--- src/rtl/ocp_slave_fsm.sv ---
// OCP 2.2 slave controller: WR/RD singles and incrementing precise bursts onto a synchronous backend port.
// Optional macro OCP_SLAVE_WRITE_RESP_EN: accepted writes return DVA instead of being posted.
module ocp_slave_fsm #(
    parameter int unsigned MDATA_WIDTH    = 8,
    parameter int unsigned MADDR_WIDTH    = 64,
    parameter int unsigned MEM_ADDR_WIDTH = 10,
    parameter int unsigned ADDR_SHIFT     = 2
) (
    input  logic                      Clk,
    input  logic                      reset_n,
    input  logic [2:0]                MCmd,
    input  logic [MADDR_WIDTH-1:0]    MAddr,
    input  logic [MDATA_WIDTH-1:0]    MData,
    input  logic [9:0]                MBurstLength,
    input  logic                      MReqLast,
    output logic                      SCmdAccept,
    output logic [1:0]                SResp,
    output logic [MDATA_WIDTH-1:0]    SData,
    output logic                      SRespLast,
    output logic [MEM_ADDR_WIDTH-1:0] mem_addr,
    output logic                      mem_wr_en,
    output logic [MDATA_WIDTH-1:0]    mem_wdata,
    output logic                      mem_rd_en,
    input  logic [MDATA_WIDTH-1:0]    mem_rdata,
    input  logic                      mem_ready,
    output logic                      burst_err
);
    localparam int unsigned WORD_TOP = MEM_ADDR_WIDTH + ADDR_SHIFT;
    localparam int unsigned LEN_W    = 10;

    localparam logic [2:0] CMD_IDLE  = 3'b000;
    localparam logic [2:0] CMD_WR    = 3'b001;
    localparam logic [2:0] CMD_RD    = 3'b010;
    localparam logic [1:0] RESP_NULL = 2'b00;
    localparam logic [1:0] RESP_DVA  = 2'b01;
    localparam logic [1:0] RESP_ERR  = 2'b11;

    typedef enum logic [1:0] {
        S_IDLE,
        S_BURST_WR,
        S_BURST_RD
    } state_t;

    state_t           state_q, state_d;
    logic [LEN_W-1:0] cnt_q, cnt_d;
    logic [1:0]       resp_d;
    logic             last_d;
    logic             rd_q, rd_d;
    logic             err_d;

    logic addr_oor;
    logic cmd_ok;
    logic in_burst;
    logic same_cmd;
    logic exec_ok;
    logic final_beat;
    logic unused_addr_lsbs;

    // Any address bit above the backend word field makes the request unserviceable
    generate
        if (MADDR_WIDTH > WORD_TOP) begin : g_oor
            assign addr_oor = |MAddr[MADDR_WIDTH-1:WORD_TOP];
        end else begin : g_no_oor
            assign addr_oor = 1'b0;
        end
    endgenerate

    assign unused_addr_lsbs = ^MAddr[ADDR_SHIFT-1:0];

    assign cmd_ok   = (MCmd == CMD_WR) || (MCmd == CMD_RD);
    assign in_burst = (state_q != S_IDLE);
    assign same_cmd = ((state_q == S_BURST_WR) && (MCmd == CMD_WR)) ||
                      ((state_q == S_BURST_RD) && (MCmd == CMD_RD));
    assign exec_ok  = cmd_ok && !addr_oor && (!in_burst || same_cmd);

    // Requests that never touch the backend are taken without waiting on mem_ready
    assign SCmdAccept = (MCmd != CMD_IDLE) && (mem_ready || !exec_ok);
    assign final_beat = in_burst ? (cnt_q == LEN_W'(1)) : (MBurstLength <= LEN_W'(1));

    assign mem_addr  = MAddr[WORD_TOP-1:ADDR_SHIFT];
    assign mem_wdata = MData;
    assign mem_wr_en = SCmdAccept && exec_ok && (MCmd == CMD_WR);
    assign mem_rd_en = SCmdAccept && exec_ok && (MCmd == CMD_RD);

    // Backend data arrives in the response cycle, so it is steered straight out
    assign SData = rd_q ? mem_rdata : '0;

    always_comb begin
        state_d = state_q;
        cnt_d   = cnt_q;
        resp_d  = RESP_NULL;
        last_d  = 1'b0;
        rd_d    = 1'b0;
        err_d   = burst_err;

        if (SCmdAccept) begin
            if (!exec_ok) begin
                resp_d  = RESP_ERR;
                last_d  = 1'b1;
                state_d = S_IDLE;
                cnt_d   = '0;
            end else begin
                if (MReqLast != final_beat) begin
                    err_d = 1'b1;
                end
                if (in_burst) begin
                    cnt_d = cnt_q - LEN_W'(1);
                    if (cnt_q == LEN_W'(1)) begin
                        state_d = S_IDLE;
                    end
                end else if (!final_beat) begin
                    cnt_d   = MBurstLength - LEN_W'(1);
                    state_d = (MCmd == CMD_WR) ? S_BURST_WR : S_BURST_RD;
                end
                if (MCmd == CMD_RD) begin
                    resp_d = RESP_DVA;
                    last_d = final_beat;
                    rd_d   = 1'b1;
                end
`ifdef OCP_SLAVE_WRITE_RESP_EN
                else begin
                    resp_d = RESP_DVA;
                    last_d = final_beat;
                end
`endif
            end
        end
    end

    always_ff @(posedge Clk or negedge reset_n) begin
        if (!reset_n) begin
            state_q   <= S_IDLE;
            cnt_q     <= '0;
            SResp     <= RESP_NULL;
            SRespLast <= 1'b0;
            rd_q      <= 1'b0;
            burst_err <= 1'b0;
        end else begin
            state_q   <= state_d;
            cnt_q     <= cnt_d;
            SResp     <= resp_d;
            SRespLast <= last_d;
            rd_q      <= rd_d;
            burst_err <= err_d;
        end
    end

endmodule

--- config.mk ---
export PLATFORM = ihp-sg13g2
export DESIGN_NAME = ocp_slave_fsm
export DESIGN_NICKNAME = d
export VERILOG_FILES = /design/src/rtl/ocp_slave_fsm.sv
export SDC_FILE = /design/constraint.sdc
export NUM_CORES = 1
export LEC_CHECK = 0
export ABC_CLOCK_PERIOD_IN_PS = 1170
export BUFFER_PORTS_ARGS = -buffer_cell sg13g2_buf_4
export CORE_MARGIN = 25
export CORE_UTILIZATION = 40
export CTS_BUF_LIST = sg13g2_buf_4 sg13g2_buf_8
export DETAILED_ROUTE_END_ITERATION = 16
export GPL_ROUTABILITY_DRIVEN = 0
export HOLD_SLACK_MARGIN = 0.15
export PLACE_DENSITY = 0.8
export SLEW_MARGIN = 20
export SYNTH_ARGS = -nofsm -noshare
export SYNTH_HDL_FRONTEND = slang
export SYNTH_SLANG_ARGS = --single-unit
export TNS_END_PERCENT = 100
--- constraint.sdc ---
create_clock -name Clk -period 1.17 [get_ports Clk]
set_input_delay 0.0585 -clock Clk [delete_from_list [all_inputs] [get_ports Clk]]
set_output_delay 0.0585 -clock Clk [all_outputs]
set_load 0.02 [all_outputs]
==> impl_metrics.env, run 1 <==
export IMPL_critPathRequiredTime_ns=1.11
export IMPL_yosys_area_top_type="dfrbpq_1"
export IMPL_clkTransAtPathRegs_ns=0.04
export IMPL_synth_area_sq_um=2800
export IMPL_pre_cts_slack_ns=-0.111
export IMPL_relSlewSlack_pct=91.6
export IMPL_io_buffers=91
export IMPL_path_depth=8
export IMPL_grt_max_degree=9
export IMPL_vias_per_cell=5.67
export IMPL_dr_pass1_iters=4
export IMPL_arrival_ns=1.12
export IMPL_skew_ns=0.00273
export IMPL_synth_nets=303
export IMPL_start_kind="input pin"
export IMPL_htreeDepth=2
export IMPL_vias=2025
export IMPL_wl_per_cell_um=28.6
export IMPL_ioPinCount=130
export IMPL_failed_checks="setup timing"
export IMPL_overflow=0
export IMPL_cts_root_buf="buf_4"
export IMPL_irDropWorstVdd_uv=2160
export IMPL_drt_initial_drc_count=80
export IMPL_hold_violations=0
export IMPL_cts_tree="done"
export IMPL_synth_top_area_share_pct=29.8
export IMPL_endpoint="mem_rd_en"
export IMPL_cts_made_buffers=5
export IMPL_rows=21
export IMPL_drv_slew=0
export IMPL_die_h_um=134
export IMPL_grt_usage_pct=7.53
export IMPL_post_route_drc_count=0
export IMPL_dieArea_sq_um=17900
export IMPL_outcome="complete, but fails checks"
export IMPL_grt_pass1_wl_mm=14.8
export IMPL_antenna_found_initial=0
export IMPL_path_cells="buf_4 -> nor4_1 -> nand4_1 -> buf_2 -> or2_1 -> nor2_2 -> and4_1 -> buf_4"
export IMPL_clock_path_buffers=2
export IMPL_antenna_cells=0
export IMPL_synth_avg_cell_area_sq_um=13.6
export IMPL_cp_startpoint="MAddr[26]"
export IMPL_cp_num_buf_inv=3
export IMPL_totalWireLength_mm=10.2
export IMPL_crit_fanout=3
export IMPL_die_x_um=134
export IMPL_worst_path_most_repeated_cell="buf_4"
export IMPL_min_path_type="in2reg"
export IMPL_min_period_over_period_pct=101
export IMPL_r2r_start="state_q[0]"
export IMPL_finalWorstSetupSlack_ns=-0.0134
export IMPL_cts_sinks=17
export IMPL_crit_path_max_incr_delay_ns=0.21
export IMPL_syn_inst=206
export IMPL_grt_pass1_vias=2079
export IMPL_end_kind="output pin"
export IMPL_core_area_sq_um=6590
export IMPL_r2r_slack_ns=0.01
export IMPL_area_growth_syn_to_layout_pct=76.6
export IMPL_drive_gt1_share_pct=39.8
export IMPL_ant_nets=0
export IMPL_synth_area_leaders="dfrbpq_1 (30%), o21ai_1 (5.5%), nor4_2 (5.5%), buf_1 (5.2%), nor4_1 (5.1%)"
export IMPL_nNetsFinal=453
export IMPL_drv_fanout=0
export IMPL_powerDensity_nw_per_um2=285
export IMPL_max_freq_ghz=0.845
export IMPL_path_class="in2out"
export IMPL_finalSetupTns_ns=-0.0270
export IMPL_yosysWarnings=1
export IMPL_worst_pin_slew_ns=0.210
export IMPL_clk_latency_ns=0.18
export IMPL_ff2ff_path_depth=9
export IMPL_path_delay_family="simple AND/OR/NAND/NOR gates"
export IMPL_setup_viol=3
export IMPL_tap_cells=0
export IMPL_synthFlopType="dfrbpq_1"
export IMPL_ys_ff_latch=17
export IMPL_drv_cap=0
export IMPL_p_leak_uw=0.152
export IMPL_period_minus_slack_ns=1.18
export IMPL_start_util_pct=42.4
export IMPL_seq_area_frac_synth_pct=29.8
export IMPL_hpwl_mm=7.53
export IMPL_synthDistinctLibCells=33
export IMPL_reg2reg_to="cnt_q[4]"
export IMPL_cp_slowest_cell="nor4_1"
export IMPL_rsz0062_at_grt="true"
cell usage after synthesis, types with 2 or more instances:
cell / number
a21oi_1: 7
a221oi_1: 9
a22oi_1: 9
and2_1: 10
and3_1: 5
and4_1: 2
buf_1: 20
buf_8: 2
dfrbpq_1: 17
inv_1: 9
nand2_1: 8
nand2b_1: 5
nand3_1: 3
nand4_1: 7
nor2_1: 14
nor2b_1: 7
nor3_1: 10
nor4_1: 13
nor4_2: 7
o21ai_1: 17
or2_1: 3
or3_2: 2
or4_1: 3
xnor2_1: 3
xor2_1: 6
flip-flops by register name, indices dropped and copies added, names as in the netlist:
signal,flops
SRespLast,1
burst_err,1
SResp,2
rd_q,1
state_q,2
cnt_q,10
metrics by stage:
step	util [%]	power, uW	hold WS, ns	instance area (sq um)	cells
2_1_floorplan	-	874	0.156	2800	206
3_3_place_gp	65.8	1030	0.117	4340	320
3_5_place_dp	65.8	1030	0.117	4340	320
4_1_cts	73.2	1410	0.157	4830	355
5_1_grt	74.9	1460	0.189	4940	357
6_report	74.9	1410	0.170	4940	357
worst min-delay path, stage by stage:
cell and delay [ns]:
buf_4 0.06, xor2_1 0.06, a22oi_1 0.07, o21ai_1 0.06
layout make-up:
class                      instances  area, sq um
clock buffer                       5         72.6
clock inverter                     3         16.3
fill                             296         1650
inverter                           9         50.8
multi-input combinational        157         1780
sequential                        17          836
timing repair buffer             166         2180
logic make-up (layout without fill, tap and decap cells):
group / Yosys count / in the layout / share of synthesized area [%]
DFF: 17 / 17 / 29.8
AOI/OAI and AO/OA: 43 / 43 / 16.4
muxes: 1 / 1 / 0.649
and+or+nand+nor: 104 / 104 / 39.5
buffers and inverters: 32 / 183 / 8.96
xor gates and xnor gates: 9 / 9 / 4.67
routing by layer:
| metal | GRT usage, % | wire length [um] | up-vias | part of all wire (%) |
|---|---|---|---|---|
| Metal3 | 13.0 | 4940 | 55 | 48 |
| Metal1 | - | - | 1068 | - |
| Metal4 | 0 | 237 | 0 | 2.3 |
| Metal5 | 0 | 0 | - | 0 |
| Metal2 | 17.5 | 5020 | 902 | 49 |
worst min path at each step:
stage                               start  cells after the start          end  slack, ns
after CTS                 MBurstLength[6]                      4     cnt_q[6]       0.16
after global placement           MAddr[2]                      0  mem_addr[0]       0.12
final                     MBurstLength[6]                      4     cnt_q[6]       0.17
after global routing      MBurstLength[6]                      4     cnt_q[6]       0.19
after detailed placement         MAddr[2]                      0  mem_addr[0]       0.12
after floorplan                   reset_n                      0    SRespLast       0.16
placed cells by master (no fill, tap or decap), types with 4 or more instances in the layout:
master / Yosys / final
buf_4: 0 / 95
buf_1: 20 / 32
dlygate4sd3_1: 0 / 22
o21ai_1: 17 / 17
buf_2: 1 / 16
dfrbpq_1: 17 / 15
nor2_1: 14 / 11
inv_1: 9 / 11
nor4_1: 13 / 10
nor4_2: 7 / 10
and2_1: 10 / 10
a22oi_1: 9 / 9
a221oi_1: 9 / 9
nand2_1: 8 / 8
nand4_1: 7 / 7
nor3_1: 10 / 7
nor2b_1: 7 / 7
a21oi_1: 7 / 7
xor2_1: 6 / 6
buf_8: 2 / 6
nand2b_1: 5 / 5
and3_1: 5 / 5
nor3_2: 1 / 4
nor2_2: 1 / 4
power breakdown:
part,total [uW],internal (uW),switching [uW]
registers,780,779,1.08
clock network,306,165,141
logic,322,202,119
what timing repair did:
| action | CTS | global route |
|---|---|---|
| setup endpoints to repair | 3 | 18 |
| pin swaps | 5 | 20 |
| hold endpoints to repair | 27 | 0 |
| resized for setup | 0 | 18 |
| setup buffers | 5 | 2 |
| hold buffers | 22 | 0 |
No activity file was read; power rests on OpenSTA's default activity.
==> run 2: changes to the inputs <==
CORE_UTILIZATION = 39   (was 40)
CTS_BUF_LIST = sg13g2_buf_16   (was sg13g2_buf_4 sg13g2_buf_8)
PLACE_DENSITY = 0.78   (was 0.8)
==> impl_metrics.env, run 2 (synthesis gave the netlist of run 1 again) <==
export IMPL_outcome="complete, but fails checks"
export IMPL_failed_checks="setup timing"
export IMPL_comb_power_share_pct=16.5
export IMPL_setup_viol=13
export IMPL_r2r_start="state_q[1]"
export IMPL_pre_cts_slack_ns=-0.165
export IMPL_whs_path_depth=4
export IMPL_critPathRequiredTime_ns=1.17
export IMPL_max_freq_ghz=0.816
export IMPL_seq_area_sq_um=836
export IMPL_skew_ns=0.00172
export IMPL_start_util_pct=40.0
export IMPL_grt_use_metal3_pct=12.5
export IMPL_post_route_drc_count=0
export IMPL_drv_slew=0
export IMPL_drive_gt1_share_pct=36.5
export IMPL_end_kind="flop"
export IMPL_area_growth_syn_to_layout_pct=80.4
export IMPL_ioPinCount=130
export IMPL_finalSetupTns_ns=-0.387
export IMPL_ff2ff_path_depth=8
export IMPL_seqPwrFrac_pct=40.5
export IMPL_wl_per_cell_um=28.8
export IMPL_htreeDepth=2
export IMPL_cp_startpoint="MAddr[32]"
export IMPL_finalCoreUtilization_pct=72.2
export IMPL_switching_share_pct=16.5
export IMPL_vias=2002
export IMPL_hold_violations=0
export IMPL_rsz0062_at_grt="true"
export IMPL_cts_sinks=17
export IMPL_final_common_cell="buf_4"
export IMPL_die_h_um=135
export IMPL_powerDensity_nw_per_um2=383
export IMPL_nNetsFinal=455
export IMPL_drt_initial_drc_count=77
export IMPL_finalWorstSetupSlack_ns=-0.0555
export IMPL_top_regs="cnt_q (10), SResp (2), state_q (2)"
export IMPL_clk_latency_ns=0.13
export IMPL_drv_cap=0
export IMPL_reg2reg_to="cnt_q[4]"
export IMPL_min_path_type="in2reg"
export IMPL_drv_fanout=0
export IMPL_dr_pass1_iters=4
export IMPL_grt_pass1_wl_mm=15.1
export IMPL_layout_common_cells="buf_4 (91), buf_1 (40), dlygate4sd3_1 (20)"
export IMPL_multi_input_area_sq_um=1730
export IMPL_rows=22
export IMPL_dieArea_sq_um=18100
export IMPL_crit_fanout=8
export IMPL_clock_path_buffers=2
export IMPL_hold_end="burst_err"
export IMPL_path_class="in2reg"
export IMPL_p_leak_uw=0.177
export IMPL_grt_pass1_vias=2104
export IMPL_ant_nets=0
export IMPL_grt_max_degree=9
export IMPL_r2r_slack_ns=0
export IMPL_hpwl_mm=8.25
export IMPL_irDropWorstVdd_uv=4840
export IMPL_min_period_over_period_pct=105
export IMPL_cts_root_buf="buf_16"
export IMPL_antenna_found_initial=0
export IMPL_grt_usage_pct=7.73
export IMPL_core_area_sq_um=6990
export IMPL_antenna_cells=0
export IMPL_cts_made_buffers=5
export IMPL_die_x_um=135
export IMPL_clkTransAtPathRegs_ns=0.02
export IMPL_start_kind="input pin"
export IMPL_use_metal2_pct=19.2
export IMPL_overflow=0
export IMPL_totalWireLength_mm=10.3
export IMPL_top_usage_layer="Metal2"
export IMPL_p_sw_uw=319
export IMPL_fill_cells=303
export IMPL_largest_reg_flops=10
export IMPL_worst_pin_slew_ns=0.212
export IMPL_hp_start="MReqLast"
export IMPL_p_clk_share_pct=43.0
export IMPL_tap_cells=0
export IMPL_grt_use_metal4_pct=0
export IMPL_arrival_ns=1.23
export IMPL_p_int_uw=1610
export IMPL_vias_per_cell=5.58
export IMPL_cts_tree="done"
export IMPL_period_minus_slack_ns=1.23
export IMPL_relSlewSlack_pct=91.5
export IMPL_regMostFlops="cnt_q"
export IMPL_io_buffers=91
[run 2: worst max path at each step]
stage,to,slack [ns],cells after the start
global placement,cnt_q[5],-0.13,10
global route,cnt_q[2],-0.15,10
finish,cnt_q[4],-0.06,10
detailed placement,cnt_q[2],-0.17,9
floorplan,cnt_q[4],-0.05,7
CTS,cnt_q[2],-0.02,9
[run 2: power groups by stage]
stage / combinational (uW) / clock, uW / sequential (uW)
after CTS: 316 / 840 / 784
after global routing: 340 / 864 / 784
after global placement: 241 / 0 / 789
after floorplan: 81.7 / 0 / 792
final: 318 / 831 / 784
after detailed placement: 246 / 0 / 789
[run 2: stage by stage]
step	total power [uW]	area [sq um]	cells	hold WS, ns
2_1_floorplan	874	2800	206	0.156
3_3_place_gp	1030	4360	325	0.117
3_5_place_dp	1040	4360	325	0.117
4_1_cts	1940	4990	356	0.170
5_1_grt	1990	5040	359	0.197
6_report	1930	5040	359	0.173
[run 2: layout make-up]
cell class	count	share of cell area (%)
Timing Repair Buffer	168	43.3
Inverter	9	0.971
Multi-Input combinational cell	157	34.3
Clock inverter	3	0.324
Sequential cell	17	16.6
Clock buffer	5	4.50
[run 2: per-layer routing]
metal / wire (um) / share of wire (%) / vias up
Metal4: 266 / 2.6 / 0
Metal1: - / - / 1068
Metal3: 4670 / 45 / 51
Metal2: 5390 / 52 / 883
Metal5: 0 / 0 / -
[run 2: what timing repair did]
item	4_1_cts	5_1_grt
setup buffers	3	4
hold buffers	20	0
setup endpoints to repair	13	18
hold endpoints to repair	25	0
resized for setup	4	6
pin swaps	19	10
[run 2: critical path: stages]
cell      delay, ns
buf_4          0.06
nor3_1         0.13
nand4_1        0.19
buf_2          0.13
nor4_2         0.15
buf_1          0.14
buf_4          0.13
and3_1         0.13
a221oi_1       0.05
o21ai_1        0.05
==> run 3: changes to the inputs <==
CORE_MARGIN = 22   (was 25)
CORE_UTILIZATION = 29   (was 39)
PLACE_DENSITY = unset   (was 0.78)
==> impl_metrics.env, run 3 (synthesis gave the netlist of run 1 again) <==
export IMPL_grt_max_degree=9
export IMPL_path_depth=10
export IMPL_cts_tree="done"
export IMPL_switching_share_pct=16.8
export IMPL_p_int_uw=1610
export IMPL_comb_power_share_pct=16.6
export IMPL_reg2reg_to="cnt_q[0]"
export IMPL_arrival_ns=1.16
export IMPL_pre_cts_slack_ns=-0.132
export IMPL_cts_root_buf="buf_16"
export IMPL_r2r_slack_ns=0.01
export IMPL_ff2ff_path_depth=8
export IMPL_rsz0062_at_grt="true"
export IMPL_ioPinCount=130
export IMPL_grt_pass1_wl_mm=14.4
export IMPL_post_route_drc_count=0
export IMPL_irDropWorstVdd_uv=12600
export IMPL_worst_path_most_repeated_cell="buf_2"
export IMPL_antenna_cells=0
export IMPL_finalWorstSetupSlack_ns=0.0114
export IMPL_p_clk_share_pct=43.0
export IMPL_cp_startpoint="MAddr[55]"
export IMPL_path_cells="buf_4 -> nor4_2 -> buf_2 -> nand2_1 -> or3_2 -> buf_8 -> nor2_2 -> buf_2 -> nand4_1 -> a22oi_1"
export IMPL_whs_path_depth=4
export IMPL_ant_nets=0
export IMPL_dpl_cell_count=333
export IMPL_start_kind="input pin"
export IMPL_power_uw=1940
export IMPL_min_path_type="in2reg"
export IMPL_drive_gt1_share_pct=36.3
export IMPL_die_x_um=142
export IMPL_max_freq_ghz=0.863
export IMPL_relSlewSlack_pct=92.3
export IMPL_totalWireLength_mm=9.92
export IMPL_crit_path_max_incr_delay_ns=0.20
export IMPL_nNetsFinal=465
export IMPL_path_class="in2reg"
export IMPL_regMostFlops="cnt_q"
export IMPL_hold_ws_ns=0.174
export IMPL_rows=25
export IMPL_clk_latency_ns=0.13
export IMPL_layout_common_cells="buf_4 (89), buf_1 (52), dlygate4sd3_1 (20)"
export IMPL_drv_fanout=0
export IMPL_vias_per_cell=5.47
export IMPL_seqPwrFrac_pct=40.4
export IMPL_start_util_pct=30.2
export IMPL_worst_pin_slew_ns=0.194
export IMPL_critPathRequiredTime_ns=1.17
export IMPL_wl_per_cell_um=26.9
export IMPL_r2r_start="state_q[1]"
export IMPL_min_period_over_period_pct=99.0
export IMPL_largest_reg_flops=10
export IMPL_cp_num_buf_inv=4
export IMPL_die_h_um=142
export IMPL_top_regs="cnt_q (10), SResp (2), state_q (2)"
export IMPL_overflow=0
export IMPL_end_kind="flop"
export IMPL_clkTransAtPathRegs_ns=0.02
export IMPL_path_delay_family="simple AND/OR/NAND/NOR gates"
export IMPL_endpoint="cnt_q[0]"
export IMPL_cts_made_buffers=5
export IMPL_p_leak_uw=0.305
export IMPL_hpwl_mm=7.63
export IMPL_hold_violations=0
export IMPL_outcome="finished clean"
export IMPL_vias=2017
export IMPL_p_sw_uw=326
export IMPL_grt_pass1_vias=2100
export IMPL_final_cells=369
export IMPL_dr_pass1_iters=4
export IMPL_area_growth_syn_to_layout_pct=86.0
export IMPL_antenna_found_initial=0
export IMPL_period_minus_slack_ns=1.16
export IMPL_tap_cells=0
export IMPL_setup_viol=0
export IMPL_powerDensity_nw_per_um2=373
export IMPL_crit_fanout=5
export IMPL_io_buffers=91
export IMPL_clock_path_buffers=2
export IMPL_core_area_sq_um=9250
export IMPL_drv_slew=0
export IMPL_grt_usage_pct=6.56
export IMPL_drv_cap=0
export IMPL_skew_ns=0.000835
export IMPL_final_common_cell="buf_4"
export IMPL_htreeDepth=2
export IMPL_cts_sinks=17
export IMPL_drt_initial_drc_count=98
export IMPL_dieArea_sq_um=20200
export IMPL_cp_slowest_cell="or3_2"
-- run 3: cell types whose count changed in the layout (fill, tap and decap cells not counted) --
| cell | before | now |
|---|---|---|
| buf_1 | 40 | 52 |
| buf_2 | 12 | 9 |
| buf_4 | 91 | 89 |
| buf_8 | 4 | 7 |
| nor4_1 | 12 | 7 |
| nor4_2 | 8 | 13 |
-- run 3: through the flow --
| stage | TNS [ns] | util (%) | cell area, sq um |
|---|---|---|---|
| after CTS | 0 | 54.4 | 5030 |
| after global placement | -1.69 | 47.9 | 4430 |
| final | 0 | 56.2 | 5200 |
| after floorplan | -0.478 | - | 2800 |
| after detailed placement | -2.04 | 47.9 | 4430 |
| after global routing | -1.16 | 56.2 | 5200 |
-- run 3: per-layer routing --
layer / track usage (%) / routed length [um] / up-vias
Metal1: - / - / 1091
Metal2: 15.5 / 4930 / 890
Metal3: 11.2 / 4820 / 36
Metal4: 0 / 168 / 0
Metal5: 0 / 0 / -
-- run 3: power groups by stage --
stage	sequential, uW	clock, uW	combinational (uW)
after floorplan	792	0	81.7
after global placement	789	0	244
after detailed placement	789	0	248
after CTS	784	846	313
after global routing	784	873	344
final	784	836	322
-- run 3: what timing repair did --
item                                   CTS  global route
setup buffers                            4             4
setup endpoints to repair                2            18
hold buffers                            20             0
pin swaps                                7             7
endpoints found under the hold margin   25             0
gates resized for setup                  1            15
cloned                                   0             0
-- run 3: layout make-up --
| class | instances | area [sq um] |
|---|---|---|
| clock buffers | 5 | 227 |
| clock inverters | 3 | 16.3 |
| fillers | 512 | 4050 |
| inverters | 9 | 49.0 |
| multi-input cells | 157 | 1780 |
| flip-flops and latches | 17 | 836 |
| repair buffers | 178 | 2290 |
-- run 3: how the worst min path moves through the flow --
stage / end / from / slack (ns)
after floorplan: SRespLast / reset_n / 0.16
after global placement: mem_addr[0] / MAddr[2] / 0.12
after global routing: burst_err / MReqLast / 0.19
after CTS: burst_err / MReqLast / 0.16
final: burst_err / MReqLast / 0.17
after detailed placement: mem_addr[0] / MAddr[2] / 0.12
-- run 3: tightest hold or removal path, stage by stage --
cell and delay [ns]:
buf_4 0.06, xnor2_1 0.06, nand3_1 0.05, nand2b_1 0.04
